$ cat src/rtl/i2c_master.sv
// i2c_master: single-master I2C byte engine driven by START / WRITE / READ / STOP commands.
// Define I2C_MASTER_CLOCK_STRETCH_EN to let a slave hold SCL low and stall the bit timing.
module i2c_master #(
  parameter int CLK_RATE = 28000000,
  parameter int I2C_RATE = 100000
) (
  input  logic       clk_sys,
  input  logic       reset,
  input  logic       cmd_valid,
  input  logic [1:0] cmd,
  input  logic [7:0] wr_data,
  input  logic       rd_ack,
  output logic       cmd_ready,
  output logic [7:0] rd_data,
  output logic       done,
  output logic       ack_err,
  output logic       scl_o,
  output logic       sda_o,
  input  logic       scl_i,
  input  logic       sda_i
);
  localparam int QP = CLK_RATE / (4 * I2C_RATE);
  localparam int CW = (QP > 1) ? $clog2(QP) : 1;
  localparam logic [CW-1:0] CNT_LAST = CW'(QP - 1);

  localparam logic [1:0] CMD_START = 2'b00;
  localparam logic [1:0] CMD_WRITE = 2'b01;
  localparam logic [1:0] CMD_READ  = 2'b10;
  localparam logic [1:0] CMD_STOP  = 2'b11;

  typedef enum logic [2:0] {IDLE, START, BIT, STOP, DONE} state_t;

  state_t        state_q, state_d;
  logic [CW-1:0] cnt_q, cnt_d;
  logic [1:0]    quarter_q, quarter_d;
  logic [3:0]    bitIdx_q, bitIdx_d;
  logic          isRead_q, isRead_d;
  logic [7:0]    wrData_q, wrData_d;
  logic          rdAck_q, rdAck_d;
  logic [7:0]    shift_q, shift_d;
  logic [7:0]    rdData_q, rdData_d;
  logic          ackErr_q, ackErr_d;
  logic          sclHold_q, sdaHold_q;

  logic active;
  logic stretch;
  logic tick;
  logic sclDrive;
  logic sdaDrive;
  logic bitSda;

  assign active = (state_q == START) || (state_q == BIT) || (state_q == STOP);

`ifdef I2C_MASTER_CLOCK_STRETCH_EN
  assign stretch = active && (quarter_q == 2'd1) && sclDrive && !scl_i;
`else
  logic unusedSclI;
  assign unusedSclI = scl_i;
  assign stretch    = 1'b0;
`endif

  assign tick = active && !stretch && (cnt_q == CNT_LAST);

  // Line levels per phase/quarter; outside a phase the last driven levels are held.
  always_comb begin
    sclDrive = sclHold_q;
    sdaDrive = sdaHold_q;
    bitSda   = 1'b1;
    if (isRead_q) begin
      bitSda = (bitIdx_q == 4'd8) ? ~rdAck_q : 1'b1;
    end else if (bitIdx_q != 4'd8) begin
      bitSda = wrData_q[3'd7 - bitIdx_q[2:0]];
    end
    case (state_q)
      START: begin
        sclDrive = (quarter_q != 2'd3);
        sdaDrive = (quarter_q < 2'd2);
      end
      BIT: begin
        sclDrive = (quarter_q == 2'd1) || (quarter_q == 2'd2);
        sdaDrive = bitSda;
      end
      STOP: begin
        sclDrive = (quarter_q != 2'd0);
        sdaDrive = quarter_q[1];
      end
      default: ;
    endcase
  end

  always_comb begin
    state_d   = state_q;
    cnt_d     = cnt_q;
    quarter_d = quarter_q;
    bitIdx_d  = bitIdx_q;
    isRead_d  = isRead_q;
    wrData_d  = wrData_q;
    rdAck_d   = rdAck_q;
    shift_d   = shift_q;
    rdData_d  = rdData_q;
    ackErr_d  = ackErr_q;
    case (state_q)
      IDLE: begin
        cnt_d     = '0;
        quarter_d = 2'd0;
        bitIdx_d  = 4'd0;
        if (cmd_valid) begin
          case (cmd)
            CMD_START: state_d = START;
            CMD_WRITE: begin
              state_d  = BIT;
              isRead_d = 1'b0;
              wrData_d = wr_data;
              ackErr_d = 1'b0;
            end
            CMD_READ: begin
              state_d  = BIT;
              isRead_d = 1'b1;
              rdAck_d  = rd_ack;
            end
            default: state_d = STOP;
          endcase
        end
      end
      DONE: begin
        state_d = IDLE;
        cnt_d   = '0;
      end
      default: begin
        if (tick) begin
          cnt_d     = '0;
          quarter_d = quarter_q + 2'd1;
          // Mid-SCL-high sample point: read data bits and the slave's write acknowledge.
          if ((state_q == BIT) && (quarter_q == 2'd1)) begin
            if (isRead_q && (bitIdx_q != 4'd8)) begin
              shift_d = {shift_q[6:0], sda_i};
            end else if (!isRead_q && (bitIdx_q == 4'd8)) begin
              ackErr_d = sda_i;
            end
          end
          if (quarter_q == 2'd3) begin
            if ((state_q == BIT) && (bitIdx_q != 4'd8)) begin
              bitIdx_d = bitIdx_q + 4'd1;
            end else begin
              state_d = DONE;
              if ((state_q == BIT) && isRead_q) begin
                rdData_d = shift_q;
              end
            end
          end
        end else if (!stretch) begin
          cnt_d = cnt_q + CW'(1);
        end
      end
    endcase
  end

  always_ff @(posedge clk_sys) begin
    if (reset) begin
      state_q   <= IDLE;
      cnt_q     <= '0;
      quarter_q <= 2'd0;
      bitIdx_q  <= 4'd0;
      isRead_q  <= 1'b0;
      wrData_q  <= 8'h00;
      rdAck_q   <= 1'b0;
      shift_q   <= 8'h00;
      rdData_q  <= 8'h00;
      ackErr_q  <= 1'b0;
      sclHold_q <= 1'b1;
      sdaHold_q <= 1'b1;
    end else begin
      state_q   <= state_d;
      cnt_q     <= cnt_d;
      quarter_q <= quarter_d;
      bitIdx_q  <= bitIdx_d;
      isRead_q  <= isRead_d;
      wrData_q  <= wrData_d;
      rdAck_q   <= rdAck_d;
      shift_q   <= shift_d;
      rdData_q  <= rdData_d;
      ackErr_q  <= ackErr_d;
      sclHold_q <= sclDrive;
      sdaHold_q <= sdaDrive;
    end
  end

  assign cmd_ready = (state_q == IDLE);
  assign done      = (state_q == DONE);
  assign rd_data   = rdData_q;
  assign ack_err   = ackErr_q;
  assign scl_o     = sclDrive;
  assign sda_o     = sdaDrive;

endmodule
$ cat config.mk
export PLATFORM = asap7
export DESIGN_NAME = i2c_master
export DESIGN_NICKNAME = d
export VERILOG_FILES = /design/src/rtl/i2c_master.sv
export SDC_FILE = /design/constraint.sdc
export NUM_CORES = 1
export LEC_CHECK = 0
export BUFFER_PORTS_ARGS = -buffer_cell BUFx2_ASAP7_75t_R
export CAP_MARGIN = 5
export CORE_MARGIN = 1
export CORE_UTILIZATION = 48
export CORNER = BC
export CTS_BUF_LIST = BUFx2_ASAP7_75t_R BUFx4_ASAP7_75t_R BUFx8_ASAP7_75t_R
export CTS_CLUSTER_SIZE = 10
export DETAILED_ROUTE_END_ITERATION = 7
export PLACE_DENSITY = 0.68
export SLEW_MARGIN = 20
export SYNTH_ARGS = -nofsm -noshare
export SYNTH_HDL_FRONTEND = slang
export SYNTH_SLANG_ARGS = --single-unit
$ cat constraint.sdc
# times in ps, capacitances in fF
create_clock -name clk_sys -period 250 [get_ports clk_sys]
set_input_delay 37.5 -clock clk_sys [delete_from_list [all_inputs] [get_ports clk_sys]]
set_output_delay 37.5 -clock clk_sys [all_outputs]
set_load 1 [all_outputs]
$ cat asap7_excerpts/config.mk
# From asap7/config.mk (excerpt)
# The design's config.mk overrides what is set with ?=.
export DONT_USE_CELLS          = *x1p*_ASAP7* *xp*_ASAP7*
export DONT_USE_CELLS          += SDF* ICG*
export IO_PLACER_H             ?= M4
export IO_PLACER_V             ?= M5
export MIN_ROUTING_LAYER       ?= M2
export MIN_CLK_ROUTING_LAYER   ?= M4
export MAX_ROUTING_LAYER       ?= M7
$ cat asap7_excerpts/tech.lef
# From asap7/lef/asap7_tech_1x_201209.lef (excerpt)
LAYER M2
  TYPE ROUTING ;
  DIRECTION HORIZONTAL ;
  WIDTH 0.018 ;
  PITCH 0.045 0.036 ;
END M2
LAYER M3
  TYPE ROUTING ;
  DIRECTION VERTICAL ;
  PITCH 0.036 ;
  WIDTH 0.018 ;
END M3
LAYER M4
  TYPE ROUTING ;
  DIRECTION HORIZONTAL ;
  PITCH 0.048 ;
  WIDTH 0.024 ;
END M4
LAYER M5
  TYPE ROUTING ;
  DIRECTION VERTICAL ;
  PITCH 0.048 ;
  WIDTH 0.024 ;
END M5
LAYER M6
  TYPE ROUTING ;
  DIRECTION HORIZONTAL ;
  PITCH 0.064 ;
  WIDTH 0.032 ;
END M6
LAYER M7
  TYPE ROUTING ;
  DIRECTION VERTICAL ;
  PITCH 0.064 ;
  WIDTH 0.032 ;
  TYPE ROUTING ;
  DIRECTION VERTICAL ;
END M7
# From asap7/lef/asap7sc7p5t_28_R_1x_220121a.lef (excerpt)
SITE asap7sc7p5t
  CLASS CORE ;
  SIZE 0.054 BY 0.270 ;
END asap7sc7p5t
$ cat asap7_excerpts/setRC.tcl
# From asap7/setRC.tcl (excerpt)
# Resistance in kohm and capacitance in fF, per um of wire. Final timing uses extracted values instead.
set_layer_rc -layer M2 -resistance 4.62311E-02 -capacitance 1.84542E-01
set_layer_rc -layer M3 -resistance 3.63251E-02 -capacitance 1.53955E-01
set_layer_rc -layer M4 -resistance 2.03083E-02 -capacitance 1.89434E-01
set_layer_rc -layer M5 -resistance 1.93005E-02 -capacitance 1.71593E-01
set_layer_rc -layer M6 -resistance 1.18619E-02 -capacitance 1.76146E-01
set_layer_rc -layer M7 -resistance 1.25311E-02 -capacitance 1.47030E-01
set_wire_rc -signal -resistance 3.23151E-02 -capacitance 1.73323E-01
set_wire_rc -clock -resistance 5.13971E-02 -capacitance 1.44549E-01
$ cat asap7_excerpts/cells.lib
/* Parts of the Liberty data used for synthesis and timing (excerpt, values as in the source). It
   holds, for a selection of cell families, the type with the most total area after synthesis of run
   1. It also covers part of the worst setup path after layout of run 1. Delay tables are given for
   some arcs of that path, cut to the rows and columns near its slews and loads. Where several
   tables fit an arc's edges, the slowest sets its delay; tables that set no delay on this path are
   left out. All files have the units and conditions of the first. Everything else is left out. */
/* asap7/lib/NLDM/asap7sc7p5t_AO_RVT_FF_nldm_211120.lib.gz */
library (asap7sc7p5t_AO_RVT_FF_nldm_211120) {
  delay_model : table_lookup;
  capacitive_load_unit (1,ff);
  leakage_power_unit : "1pW";
  time_unit : "1ps";
  voltage_unit : "1V";
  nom_temperature : 0;
  nom_voltage : 0.77;
  operating_conditions (PVT_0P77V_0C) {
    process : 1;
    temperature : 0;
    voltage : 0.77;
  }
  lu_table_template (delay_template_7x7_x1) {
    variable_1 : input_net_transition;
    variable_2 : total_output_net_capacitance;
  }
  cell (AO21x1_ASAP7_75t_R) {
    area : 0.08748;
    pin (Y) {
      direction : output;
      function : "(A1 * A2) + (B)";
      timing () {
        related_pin : "B";
        timing_sense : positive_unate;
        timing_type : combinational;
        when : "(!A1 * A2)";
        cell_fall (delay_template_7x7_x1) {
          index_1 ("5, 10");
          index_2 ("0.72, 1.44");
          values ( \
            "14.9859, 17.1689", \
            "16.1007, 18.2854" \
          );
        }
      }
    }
    pin (A1) {
      direction : input;
      capacitance : 0.620008;
    }
    pin (A2) {
      direction : input;
      capacitance : 0.634173;
    }
    pin (B) {
      direction : input;
      capacitance : 0.634463;
    }
  }
}
/* asap7/lib/NLDM/asap7sc7p5t_INVBUF_RVT_FF_nldm_220122.lib.gz */
library (asap7sc7p5t_INVBUF_RVT_FF_nldm_211120) {
  lu_table_template (delay_template_7x7_x1) {
    variable_1 : input_net_transition;
    variable_2 : total_output_net_capacitance;
  }
  cell (BUFx3_ASAP7_75t_R) {
    area : 0.08748;
    pin (Y) {
      direction : output;
      function : "A";
      timing () {
        related_pin : "A";
        timing_sense : positive_unate;
        timing_type : combinational;
        cell_fall (delay_template_7x7_x1) {
          index_1 ("5, 10, 20");
          index_2 ("1.44, 2.88, 5.76");
          values ( \
            "12.1753, 13.7857, 16.5021", \
            "13.7892, 15.4008, 18.1104", \
            "16.8735, 18.4813, 21.196" \
          );
        }
      }
    }
    pin (A) {
      direction : input;
      capacitance : 0.693513;
    }
  }
  cell (INVx1_ASAP7_75t_R) {
    area : 0.04374;
    leakage_power () {
      value : 32.6162;
    }
    pin (Y) {
      direction : output;
      function : "!A";
    }
    pin (A) {
      direction : input;
      capacitance : 0.683716;
    }
  }
}
/* asap7/lib/NLDM/asap7sc7p5t_OA_RVT_FF_nldm_211120.lib.gz */
library (asap7sc7p5t_OA_RVT_FF_nldm_211120) {
  cell (OA211x2_ASAP7_75t_R) {
    area : 0.11664;
    leakage_power () {
      value : 109.87;
    }
    pin (Y) {
      direction : output;
      function : "(A1 * B * C) + (A2 * B * C)";
    }
    pin (A1) {
      direction : input;
      capacitance : 0.541166;
    }
    pin (A2) {
      direction : input;
      capacitance : 0.570419;
    }
    pin (B) {
      direction : input;
      capacitance : 0.437017;
    }
    pin (C) {
      direction : input;
      capacitance : 0.447261;
    }
  }
}
/* asap7/lib/NLDM/asap7sc7p5t_SIMPLE_RVT_FF_nldm_211120.lib.gz */
library (asap7sc7p5t_SIMPLE_RVT_FF_nldm_250407) {
  lu_table_template (delay_template_7x7) {
    variable_1 : input_net_transition;
    variable_2 : total_output_net_capacitance;
  }
  cell (NAND2x1_ASAP7_75t_R) {
    area : 0.08748;
    cell_leakage_power : 73.0228;
    leakage_power () {
      value : 73.0228;
    }
    pin (Y) {
      direction : output;
      function : "(!A) + (!B)";
      timing () {
        related_pin : "B";
        timing_sense : negative_unate;
        timing_type : combinational;
        cell_fall (delay_template_7x7) {
          index_1 ("5, 10, 20");
          index_2 ("0.72, 1.44");
          values ( \
            "5.07962, 6.60964", \
            "6.2146, 8.04685", \
            "7.52647, 9.95867" \
          );
        }
      }
    }
    pin (A) {
      direction : input;
      capacitance : 1.07898;
    }
    pin (B) {
      direction : input;
      capacitance : 1.08055;
    }
  }
  cell (OR2x2_ASAP7_75t_R) {
    area : 0.08748;
    pin (Y) {
      direction : output;
      function : "(A) + (B)";
      timing () {
        related_pin : "B";
        timing_sense : positive_unate;
        timing_type : combinational;
        cell_fall (delay_template_7x7) {
          index_1 ("5, 10");
          index_2 ("1.44, 2.88");
          values ( \
            "16.225, 18.6723", \
            "17.7157, 20.1673" \
          );
        }
      }
    }
    pin (A) {
      direction : input;
      capacitance : 0.574119;
    }
    pin (B) {
      direction : input;
      capacitance : 0.572042;
    }
  }
}
/* asap7/lib/NLDM/asap7sc7p5t_SEQ_RVT_FF_nldm_220123.lib */
library (asap7sc7p5t_SEQ_RVT_FF_nldm_220123) {
  lu_table_template (delay_template_7x7) {
    variable_1 : input_net_transition;
    variable_2 : total_output_net_capacitance;
  }
  cell (DFFHQNx1_ASAP7_75t_R) {
    area : 0.2916;
    leakage_power () {
      value : 150.698;
    }
    pin (QN) {
      direction : output;
      function : "IQN";
    }
    pin (CLK) {
      direction : input;
      capacitance : 0.52201;
    }
    pin (D) {
      direction : input;
      capacitance : 0.62135;
    }
    ff (IQN,IQNN) {
      clocked_on : "CLK";
      next_state : "!D";
    }
  }
  cell (DFFHQNx2_ASAP7_75t_R) {
    area : 0.30618;
    pin (QN) {
      direction : output;
      function : "IQN";
      timing () {
        related_pin : "CLK";
        timing_sense : non_unate;
        timing_type : rising_edge;
        cell_rise (delay_template_7x7) {
          index_1 ("20, 40");
          index_2 ("2.88, 5.76, 11.52");
          values ( \
            "47.3786, 53.5183, 63.422", \
            "51.1412, 57.2802, 67.1841" \
          );
        }
      }
    }
    pin (CLK) {
      direction : input;
      capacitance : 0.521959;
    }
    pin (D) {
      direction : input;
      capacitance : 0.621553;
    }
    ff (IQN,IQNN) {
      clocked_on : "CLK";
      next_state : "!D";
    }
  }
}
# After elaboration in Yosys (flattened, before gate mapping)
# Cells that the tools add are included.
dict set report word_totals {
  reg_bits 45
  output_inout_bits 13
}
dict set report classes {
  add_sub_neg 4
  magnitude_cmp 2
  n_eq_ne 17
  mux 27
  n_bitwise 4
  n_reduce_logical 33
}
# op n
set op_table {}
lappend op_table {{2-bit nonzero test} 7}
lappend op_table {{3-bit 2-to-1 mux} 4}
lappend op_table {{4-bit 2-to-1 mux} 3}
lappend op_table {{4-bit AND reduction} 3}
lappend op_table {{1-bit 2-to-1 mux} 10}
lappend op_table {{3-bit AND reduction} 3}
lappend op_table {{2-bit one-hot mux with 2 select lines} 2}
lappend op_table {{4-bit one-hot mux with 2 select lines} 1}
lappend op_table {{7-bit by 1-bit adder with 7-bit output, second input constant} 1}
lappend op_table {{7-bit == test, second input constant} 1}
lappend op_table {{7-bit AND reduction} 1}
lappend op_table {{2-bit == test, second input constant} 3}
lappend op_table {{3-bit by 2-bit == test with 1-bit output, second input constant} 2}
lappend op_table {{1-bit logical AND} 6}
lappend op_table {{2-bit inequality test, second input constant} 3}
lappend op_table {{1-bit one-hot mux with 3 select lines} 2}
lappend op_table {{3-bit one-hot mux with 2 select lines} 1}
lappend op_table {{3-bit nonzero test} 2}
lappend op_table {{5-bit AND reduction} 1}
lappend op_table {{4-bit by 1-bit adder with 4-bit output, second input constant} 1}
lappend op_table {{2-bit by 1-bit == test with 1-bit output, second input constant} 2}
lappend op_table {{4-bit == test, second input constant} 1}
lappend op_table {{3-bit by 4-bit less-than comparator with 1-bit output, second input constant} 1}
lappend op_table {{4-bit inequality test, second input constant} 1}
lappend op_table {{other kinds (18)} 25}

# Logic depth before layout (Yosys ltp)
# Gate-level depths: netlist of run 1.
dict set report depth {
  word_depth 7
  depth_mapped 8
}

# Worst setup path before layout of run 1
# Ideal clock, no wire load.
dict set report synth_path {
  path_type {reg2reg}
  from {register state_q[1]}
  to {register shift_q[5]}
  setup_ps 15.2
  arrival_ps 185.8
  required_ps 234.8
  setup_slack_ps 49.1
  path_stages_with_launch 8
  period_less_slack_ps 200.9
  cell_sequence {DFFHQNx1 > BUFx2 > OR4x1 > OR5x1 > BUFx6f > BUFx12f > NAND2x1 > OA211x2}
}
dict set report synth_via {
  elab_chain_cells 5
  elab_cells_between_ends 12
}
# item line_no
set synth_lines {}
lappend synth_lines {{start, declared} 33} ;# state_t state_q, state_d;
lappend synth_lines {{start signal, assigned} 173} ;# state_q <= state_d;
lappend synth_lines {{3-bit by 1-bit == test with 1-bit output / 3-bit by 2-bit == test with 1-bit output (equally long branches)} {52, 134}}
lappend synth_lines {{1-bit logical OR (2 in series)} 52} ;# assign active = (state_q == START) || (state_q == BIT) || (state_q == STOP);
lappend synth_lines {{1-bit logical AND} 62} ;# assign tick = active && !stretch && (cnt_q == CNT_LAST);
lappend synth_lines {{4-bit AND reduction (no source line) *} n/a}
lappend synth_lines {{end signal, assigned} 180} ;# shift_q <= shift_d;
lappend synth_lines {{end, declared} 40} ;# logic [7:0] shift_q, shift_d;
# Every way passes the cells marked *; elsewhere a longest branch is shown, timed or not.
# A chain may end at the register's enable or synchronous reset.

# Final worst setup path of run 1
dict set report layout_path {
  from {register bitIdx_q[1]}
  to {output sda_o}
}
dict set report layout_via {
  elab_chain_cells 6
  elab_cells_between_ends 9
}
# item line_no
set layout_lines {}
lappend layout_lines {{start, declared} 36} ;# logic [3:0] bitIdx_q, bitIdx_d;
lappend layout_lines {{start signal, assigned} 176} ;# bitIdx_q <= bitIdx_d;
lappend layout_lines {{3-bit subtractor} 72} ;# bitSda = wrData_q[3'd7 - bitIdx_q[2:0]];
lappend layout_lines {{1-bit binary-select mux with 3-bit select} 72}
lappend layout_lines {{1-bit 2-to-1 mux (not written as such)} 72}
lappend layout_lines {{1-bit 2-to-1 mux} 71} ;# end else if (bitIdx_q != 4'd8) begin
lappend layout_lines {{1-bit 2-to-1 mux *} 69} ;# if (isRead_q) begin
lappend layout_lines {{1-bit one-hot mux with 3 select lines *} 74} ;# case (state_q)
lappend layout_lines {{end, declared} 18} ;# output logic sda_o,
# Every way passes the cells marked *; elsewhere a longest branch is shown, timed or not. The select of a mux whose other input is x is not followed.

# Cells and area after synthesis of run 1, for the excerpt's cell types
# cell_type n area_um2
set synth_cells_by_type {}
lappend synth_cells_by_type {DFFHQNx1 45 13.122}
lappend synth_cells_by_type {OA211x2 26 3.033}
lappend synth_cells_by_type {NAND2x1 33 2.887}
lappend synth_cells_by_type {INVx1 35 1.531}
lappend synth_cells_by_type {AO21x1 12 1.050}
lappend synth_cells_by_type {BUFx3 4 0.350}
lappend synth_cells_by_type {OR2x2 4 0.350}
lappend synth_cells_by_type {{types not in the excerpt (28)} 115 12.670}
lappend synth_cells_by_type {{all cells} 274 34.992}

# Slew, load and delay along the final worst setup path of run 1
# With extracted wires. A load is pins plus wire; the timer also models wire resistance, so a delay can differ from the table's value at that load.
dict set report layout_launch {
  path_type {reg2out}
  launch_clk_at_ps 42.0
}
# cell_type pins edge_in_out input_wire_delay_ps in_slew_ps fanout load_cap_fF arc_delay_ps out_arrival_ps
set layout_path_arcs {}
lappend layout_path_arcs {DFFHQNx2 {CLK -> QN} {rise -> rise} 0.0 33.2 4 3.35 50.8 92.7}
lappend layout_path_arcs {BUFx3 {A -> Y} {rise -> rise} 0.2 21.8 3 2.41 17.2 110.2}
lappend layout_path_arcs {NAND2x1 {B -> Y} {rise -> fall} 0.1 8.6 2 1.31 7.3 117.6}
lappend layout_path_arcs {OR3x1 {B -> Y} {fall -> fall} 0.0 12.6 3 2.67 26.9 144.6}
lappend layout_path_arcs {AND3x1 {C -> Y} {fall -> fall} 0.1 18.9 1 0.64 15.4 160.2}
lappend layout_path_arcs {OR2x2 {B -> Y} {fall -> fall} 0.0 6.1 2 1.58 16.8 177.0}
lappend layout_path_arcs {AO21x1 {B -> Y} {fall -> fall} 0.1 8.4 1 1.02 16.6 193.7}
lappend layout_path_arcs {BUFx3 {A -> Y} {fall -> fall} 0.1 8.7 1 1.13 13.0 206.9}
dict set report layout_path_end {
  arrival_ps 207.0
  required_ps 212.5
  setup_slack_ps 5.5
}

==> impl_metrics.yaml, run 1 <==
outcome:
  status: "completed"
floorplan:
  fp-row-count: 31
  ios: 29
  dieArea_um2: 111.0
  start_util_pct: 49.31
  core-area_um2: 70.96
  die_h_um: 10.54
  die-width_um: 10.54
place:
  hpwl_um: 409.3
  io_buffers: 27
  place_ws_ps: 35.01
  finalWeightedCongestion: 0.5321
clock_network:
  hold_buffers: 0
  clk_latency_ps: 42
  clk_path_buf_depth: 2
  cts_made_buffers: 5
  cts.sinks: 45
  clock-root-buffer: "BUFx2"
  cts_tree: "built"
  path_clk_slew_ps: 33
  htree_num_levels: 2
finish:
  area.sequential_um2: 13.18
  nFillCells: 406
  syn2layout_area_growth_pct: 9.792
  multi_input_area_um2: 18.17
  fin_util_pct: 54.14
  diodes: 0
  final_nets: 318
  final_layout_size_suffix_gt1_share_pct: 37.09
route:
  num_vias: 2395
  drt-total-wl_um: 576
  wire_per_inst_um: 1.582
  post-route-drc-count: 0
  routed_via_density: 6.580
  ant_nets: 0
  drt_iter0_markers: 51
  dr.pass1.iters: 4
global_route:
  grt_util_m4_pct: 2.118
  grt_max_degree: 27
  grt_usage_pct: 6.647
  grt_pass1_vias: 2207
  global_route.usage.m2_pct: 16.60
  overflow: 0
  grt_pass1_wl_um: 975
  gr-usage-m3_pct: 12.05
  grt.busiest_layer: "M2"
sta:
  slew_viol_final: 0
  tightest_slew_ps: 67.07
  timing.final.crit_share_pct: 97.79
  max_freq_mhz: 4090
  period_minus_slack_ps: 244.5
  setup_viol: 0
  rsz0062_at_grt: "true"
  hold_violations: 0
  fin_ws_ps: 5.523
  max_slew_margin_pct: 79.04
  skew_ps: 4.313
worst_setup_path:
  crit_top_cell: "BUFx3"
  cp.arrival_ps: 207
  crit_family: "simple AND/OR/NAND/NOR gates"
  path_max_fanout: 4
  critical_path_class: "reg -> out"
  r2r_cells: 7
  cp_slowest_cell: "DFFHQNx2"
  cp.required_ps: 213
  crit_cells: 7
  path_buf_inv: 2
  worstPathCellList: "BUFx3, NAND2x1, OR3x1, AND3x1, OR2x2, AO21x1, BUFx3"
  max_stage_delay_ps: 51
  critPathCaptureType: "primary output"
  cp-start-kind: "flop"
yosys:
  yosysMostFrequentCell: "DFFHQNx1"
  ys_warn_count: 1
  ys_seq_area_share_pct: 37.50
  synth.cell_area_um2: 34.99
  syn_nets: 290
  synthFlopType: "DFFHQNx1"
  ys_top_cells_by_area: "DFFHQNx1 (38%), OA211x2 (8.7%), NAND2x1 (8.3%)"
  postSynthAreaPerCell_um2: 0.1277
  synth_top_area_share_pct: 37.50
  synth_top_area_cell: "DFFHQNx1"
  synth_seq_cells: 45
  syn_inst: 274
  synthTopCellsByCount: "DFFHQNx1 (45), INVx1 (35), NAND2x1 (33)"
  synth_cell_types: 35
  async_flop_share_pct: 0
power:
  p_per_area_mw_per_mm2: 18960
  p_leak_nw: 24.69
  ir_drop_mv: 3.585
job:
  max-cap-violations: 0
min_path:
  holdPathStages: 2
  hp-class: "in -> reg"
-- metrics by stage --
stage                     hold slack, ps  TNS, ps  power [mW]  cells  area [um2]
after global placement             51.06        0      0.5898    351       37.27
after global routing               10.69   -1.444      0.7500    364       38.42
final                              12.43        0      0.7286    364       38.42
after detailed placement           51.35        0      0.5890    351       37.27
after floorplan                    48.58        0      0.5542    274       34.99
after CTS                          11.98        0      0.7105    361       38.13
-- path summary, 6_finish.rpt --
check	from	end	slack (ps)
max	bitIdx_q[1]$_SDFFE_PP0P_	sda_o	6
min	wr_data[0]	wrData_q[0]$_SDFFE_PP0P_	12
max reg2reg	state_q[0]$_SDFFE_PP0P_	rd_data[6]$_SDFFE_PP0P_	29
min reg2reg	ack_err$_SDFFE_PP0P_	ack_err$_SDFFE_PP0P_	52
-- registers in the layout, indices dropped and copies added (netlist names), 2 cells and up --
register and cells:
bitIdx_q 4, shift_q 8, rd_data 8, cnt_q 7, quarter_q 2, wrData_q 8
state_q 3
-- power breakdown --
group / switching (mW) / internal [mW]
combinational: 0.131 / 0.133
clock: 0.0956 / 0.0340
sequential: 0.0269 / 0.307
-- final cells by class --
class | instances | share of cell area, %
clock buffer | 5 | 0.9488
clock inverter | 2 | 0.4934
inverter | 36 | 4.137
multi-input combinational | 174 | 47.29
sequential | 45 | 34.31
tap | 62 | 4.706
timing repair buffer | 40 | 8.121
-- logic make-up (layout without fill, tap and decap cells) --
logic type / Yosys count / count (layout) / synth area share, %
simple gates: 111 / 111 / 29.88
compound gates: 58 / 58 / 19.75
buf+inv: 55 / 83 / 10.58
flops: 45 / 45 / 37.50
xor+xnor: 5 / 5 / 2.292
-- worst reg2reg max path: cells and delay by family (launching register included) --
family	cells	stage delay (ps)
simple gates	4	93
flops	1	55
buf+inv	2	44
compound gates	1	20
-- routing by layer --
metal	wire length, um	part of all wire (%)
M4	41	7.1
M2	255	44
M6	0	0
M3	268	47
M7	0	0
M5	11	1.9
-- cells in the final DEF, fill, tap and decap left out, types with 8 or more instances in the layout --
cell,synthesis,final
AND3x1,13,13
NOR2x1,12,12
BUFx3,4,14
DFFHQNx1,45,41
OR3x1,8,8
AND2x2,14,14
INVx1,35,35
NAND2x1,33,33
BUFx2,9,31
AO21x1,12,12
OA211x2,26,26
-- what timing repair did --
action | CTS | global route
cloned | 0 | 0
gates resized for setup | 3 | 2
pin swaps | 0 | 2
setup endpoints to repair | 1 | 1
setup buffers | 3 | 3
No activity file was read; power rests on OpenSTA's default activity.
==> inputs of run 2 (changes only) <==
--- a/config.mk
+++ b/config.mk
@@ -15,3 +15,3 @@
 export DETAILED_ROUTE_END_ITERATION = 7
-export PLACE_DENSITY = 0.68
+export PLACE_DENSITY = 0.8
 export SLEW_MARGIN = 20
==> constraint.sdc (replaced) <==
# times in ps, capacitances in fF
create_clock -name clk_sys -period 250 [get_ports clk_sys]
set_input_delay 25 -clock clk_sys [delete_from_list [all_inputs] [get_ports clk_sys]]
set_output_delay 25 -clock clk_sys [all_outputs]
set_load 1 [all_outputs]
==> impl_metrics.yaml, run 2 (synthesis results as in run 1) <==
outcome:
  status: "completed"
place:
  finalWeightedCongestion: 0.5110
  io_buffers: 27
  hpwl_um: 432
floorplan:
  start_util_pct: 49.31
  fp-row-count: 31
  die-width_um: 10.54
  ios: 29
  die_h_um: 10.54
  dieArea_um2: 111.0
  core-area_um2: 70.96
route:
  post-route-drc-count: 0
  dr.pass1.iters: 4
  ant_nets: 0
  routed_via_density: 6.598
  wire_per_inst_um: 1.592
  wl_m2_um: 234
  num_vias: 2461
  wl_m4_um: 43
  wl_m3_um: 299
  drt-total-wl_um: 594
  drt_iter0_markers: 113
sta:
  tightest_slew_ps: 66.51
  tns_ps: 0
  whs_ps: 4.697
  skew_ps: 5.317
  setup_viol: 0
  timing.final.crit_share_pct: 96.25
  hold_violations: 0
  max_freq_mhz: 4156
  slew_viol_final: 0
  rsz0062_at_grt: "false"
  period_minus_slack_ps: 240.6
  max_slew_margin_pct: 79.22
worst_setup_path:
  cp.arrival_ps: 216
  r2r_cells: 6
  cp.required_ps: 225
  cp-start-kind: "flop"
  critPathCaptureType: "primary output"
  critical_path_class: "reg -> out"
  path_max_fanout: 7
power:
  p_per_area_mw_per_mm2: 18480
  p_leak_nw: 24.91
  ir_drop_mv: 4.047
global_route:
  overflow: 0
  grt_pass1_vias: 2308
  grt_max_degree: 28
  grt_usage_pct: 6.860
  grt_pass1_wl_mm: 1.007
finish:
  diodes: 0
  syn2layout_area_growth_pct: 11.54
  final_nets: 326
  final_layout_size_suffix_gt1_share_pct: 37.94
  mostFrequentLayoutCells: "DFFHQNx1 (44), BUFx2 (42), INVx1 (35)"
  final_common_cell: "DFFHQNx1"
clock_network:
  clock-root-buffer: "BUFx2"
  cts_made_buffers: 5
  clk_path_buf_depth: 2
  cts.sinks: 45
  clk_latency_ps: 43
  cts_tree: "built"
  htree_num_levels: 2
  path_clk_slew_ps: 33
min_path:
  hp-class: "in -> reg"
  holdPathStages: 3
job:
  max-cap-violations: 0
==> run 2: cell types whose count changed in the layout (fill, tap and decap cells not counted), moves of 3 or more <==
cell      previous run  this run
BUFx2               31        42
BUFx3               14        11
DFFHQNx1            41        44
DFFHQNx2             4         1
==> run 2: final timing paths <==
path,from,end,slack [ps]
worst max-delay path,state_q[0]$_SDFFE_PP0P_,sda_o,9
worst max register to register,state_q[0]$_SDFFE_PP0P_,rd_data[0]$_SDFFE_PP0P_,36
worst min register to register,shift_q[7]$_SDFFE_PP0P_,rd_data[7]$_SDFFE_PP0P_,51
worst min-delay path,rd_ack,rdAck_q$_SDFFE_PP0P_,5
==> run 2: repair_timing <==
action,CTS,global route
endpoints found under the hold margin,8,2
setup endpoints to repair,0,1
setup buffers,0,2
hold buffers,8,2
gates resized for setup,0,1
==> run 2: stage by stage <==
step	worst slack, ps	instances	cell area [um2]	util (%)	total power [mW]
floorplan	49.06	274	34.99	-	0.5542
global placement	39.12	353	37.44	52.76	0.5862
detailed placement	38.19	353	37.44	52.76	0.5876
CTS	0.1968	369	38.70	54.53	0.7226
global route	1.034	373	39.03	55.00	0.7442
finish	9.382	373	39.03	55.00	0.7214
==> run 2: final cells by class <==
cell class,instances,area (um2)
Fill cell,391,31.93
Multi-Input combinational cell,174,18.17
Sequential cell,45,13.14
Timing Repair Buffer,48,3.660
Tap cell,62,1.808
Inverter,36,1.589
Clock buffer,5,0.3645
Clock inverter,3,0.3062
==> run 2: per-layer routing <==
| metal | up-vias | track usage [%] | part of all wire [%] |
|---|---|---|---|
| M2 | 1319 | 14.65 | 39 |
| M1 | 1013 | - | - |
| M6 | 0 | 0 | 0 |
| M3 | 109 | 14.10 | 50 |
| M5 | 0 | 2.090 | 2.9 |
| M7 | - | 0 | 0 |
| M4 | 20 | 2.410 | 7.2 |
==> run 2: report_power, final <==
group	switching [mW]	total, mW	internal, mW
logic	0.132	0.254	0.122
registers	0.0216	0.328	0.306
clock network	0.102	0.140	0.0383
total	0.256	0.721	0.466
==> run 2: critical path, stage by stage, from the launching register on <==
cell and delay, ps:
DFFHQNx1 62, NAND2x1 28, NOR2x1 19, AND3x1 16, OR2x2 17, AO21x1 16, BUFx2 14
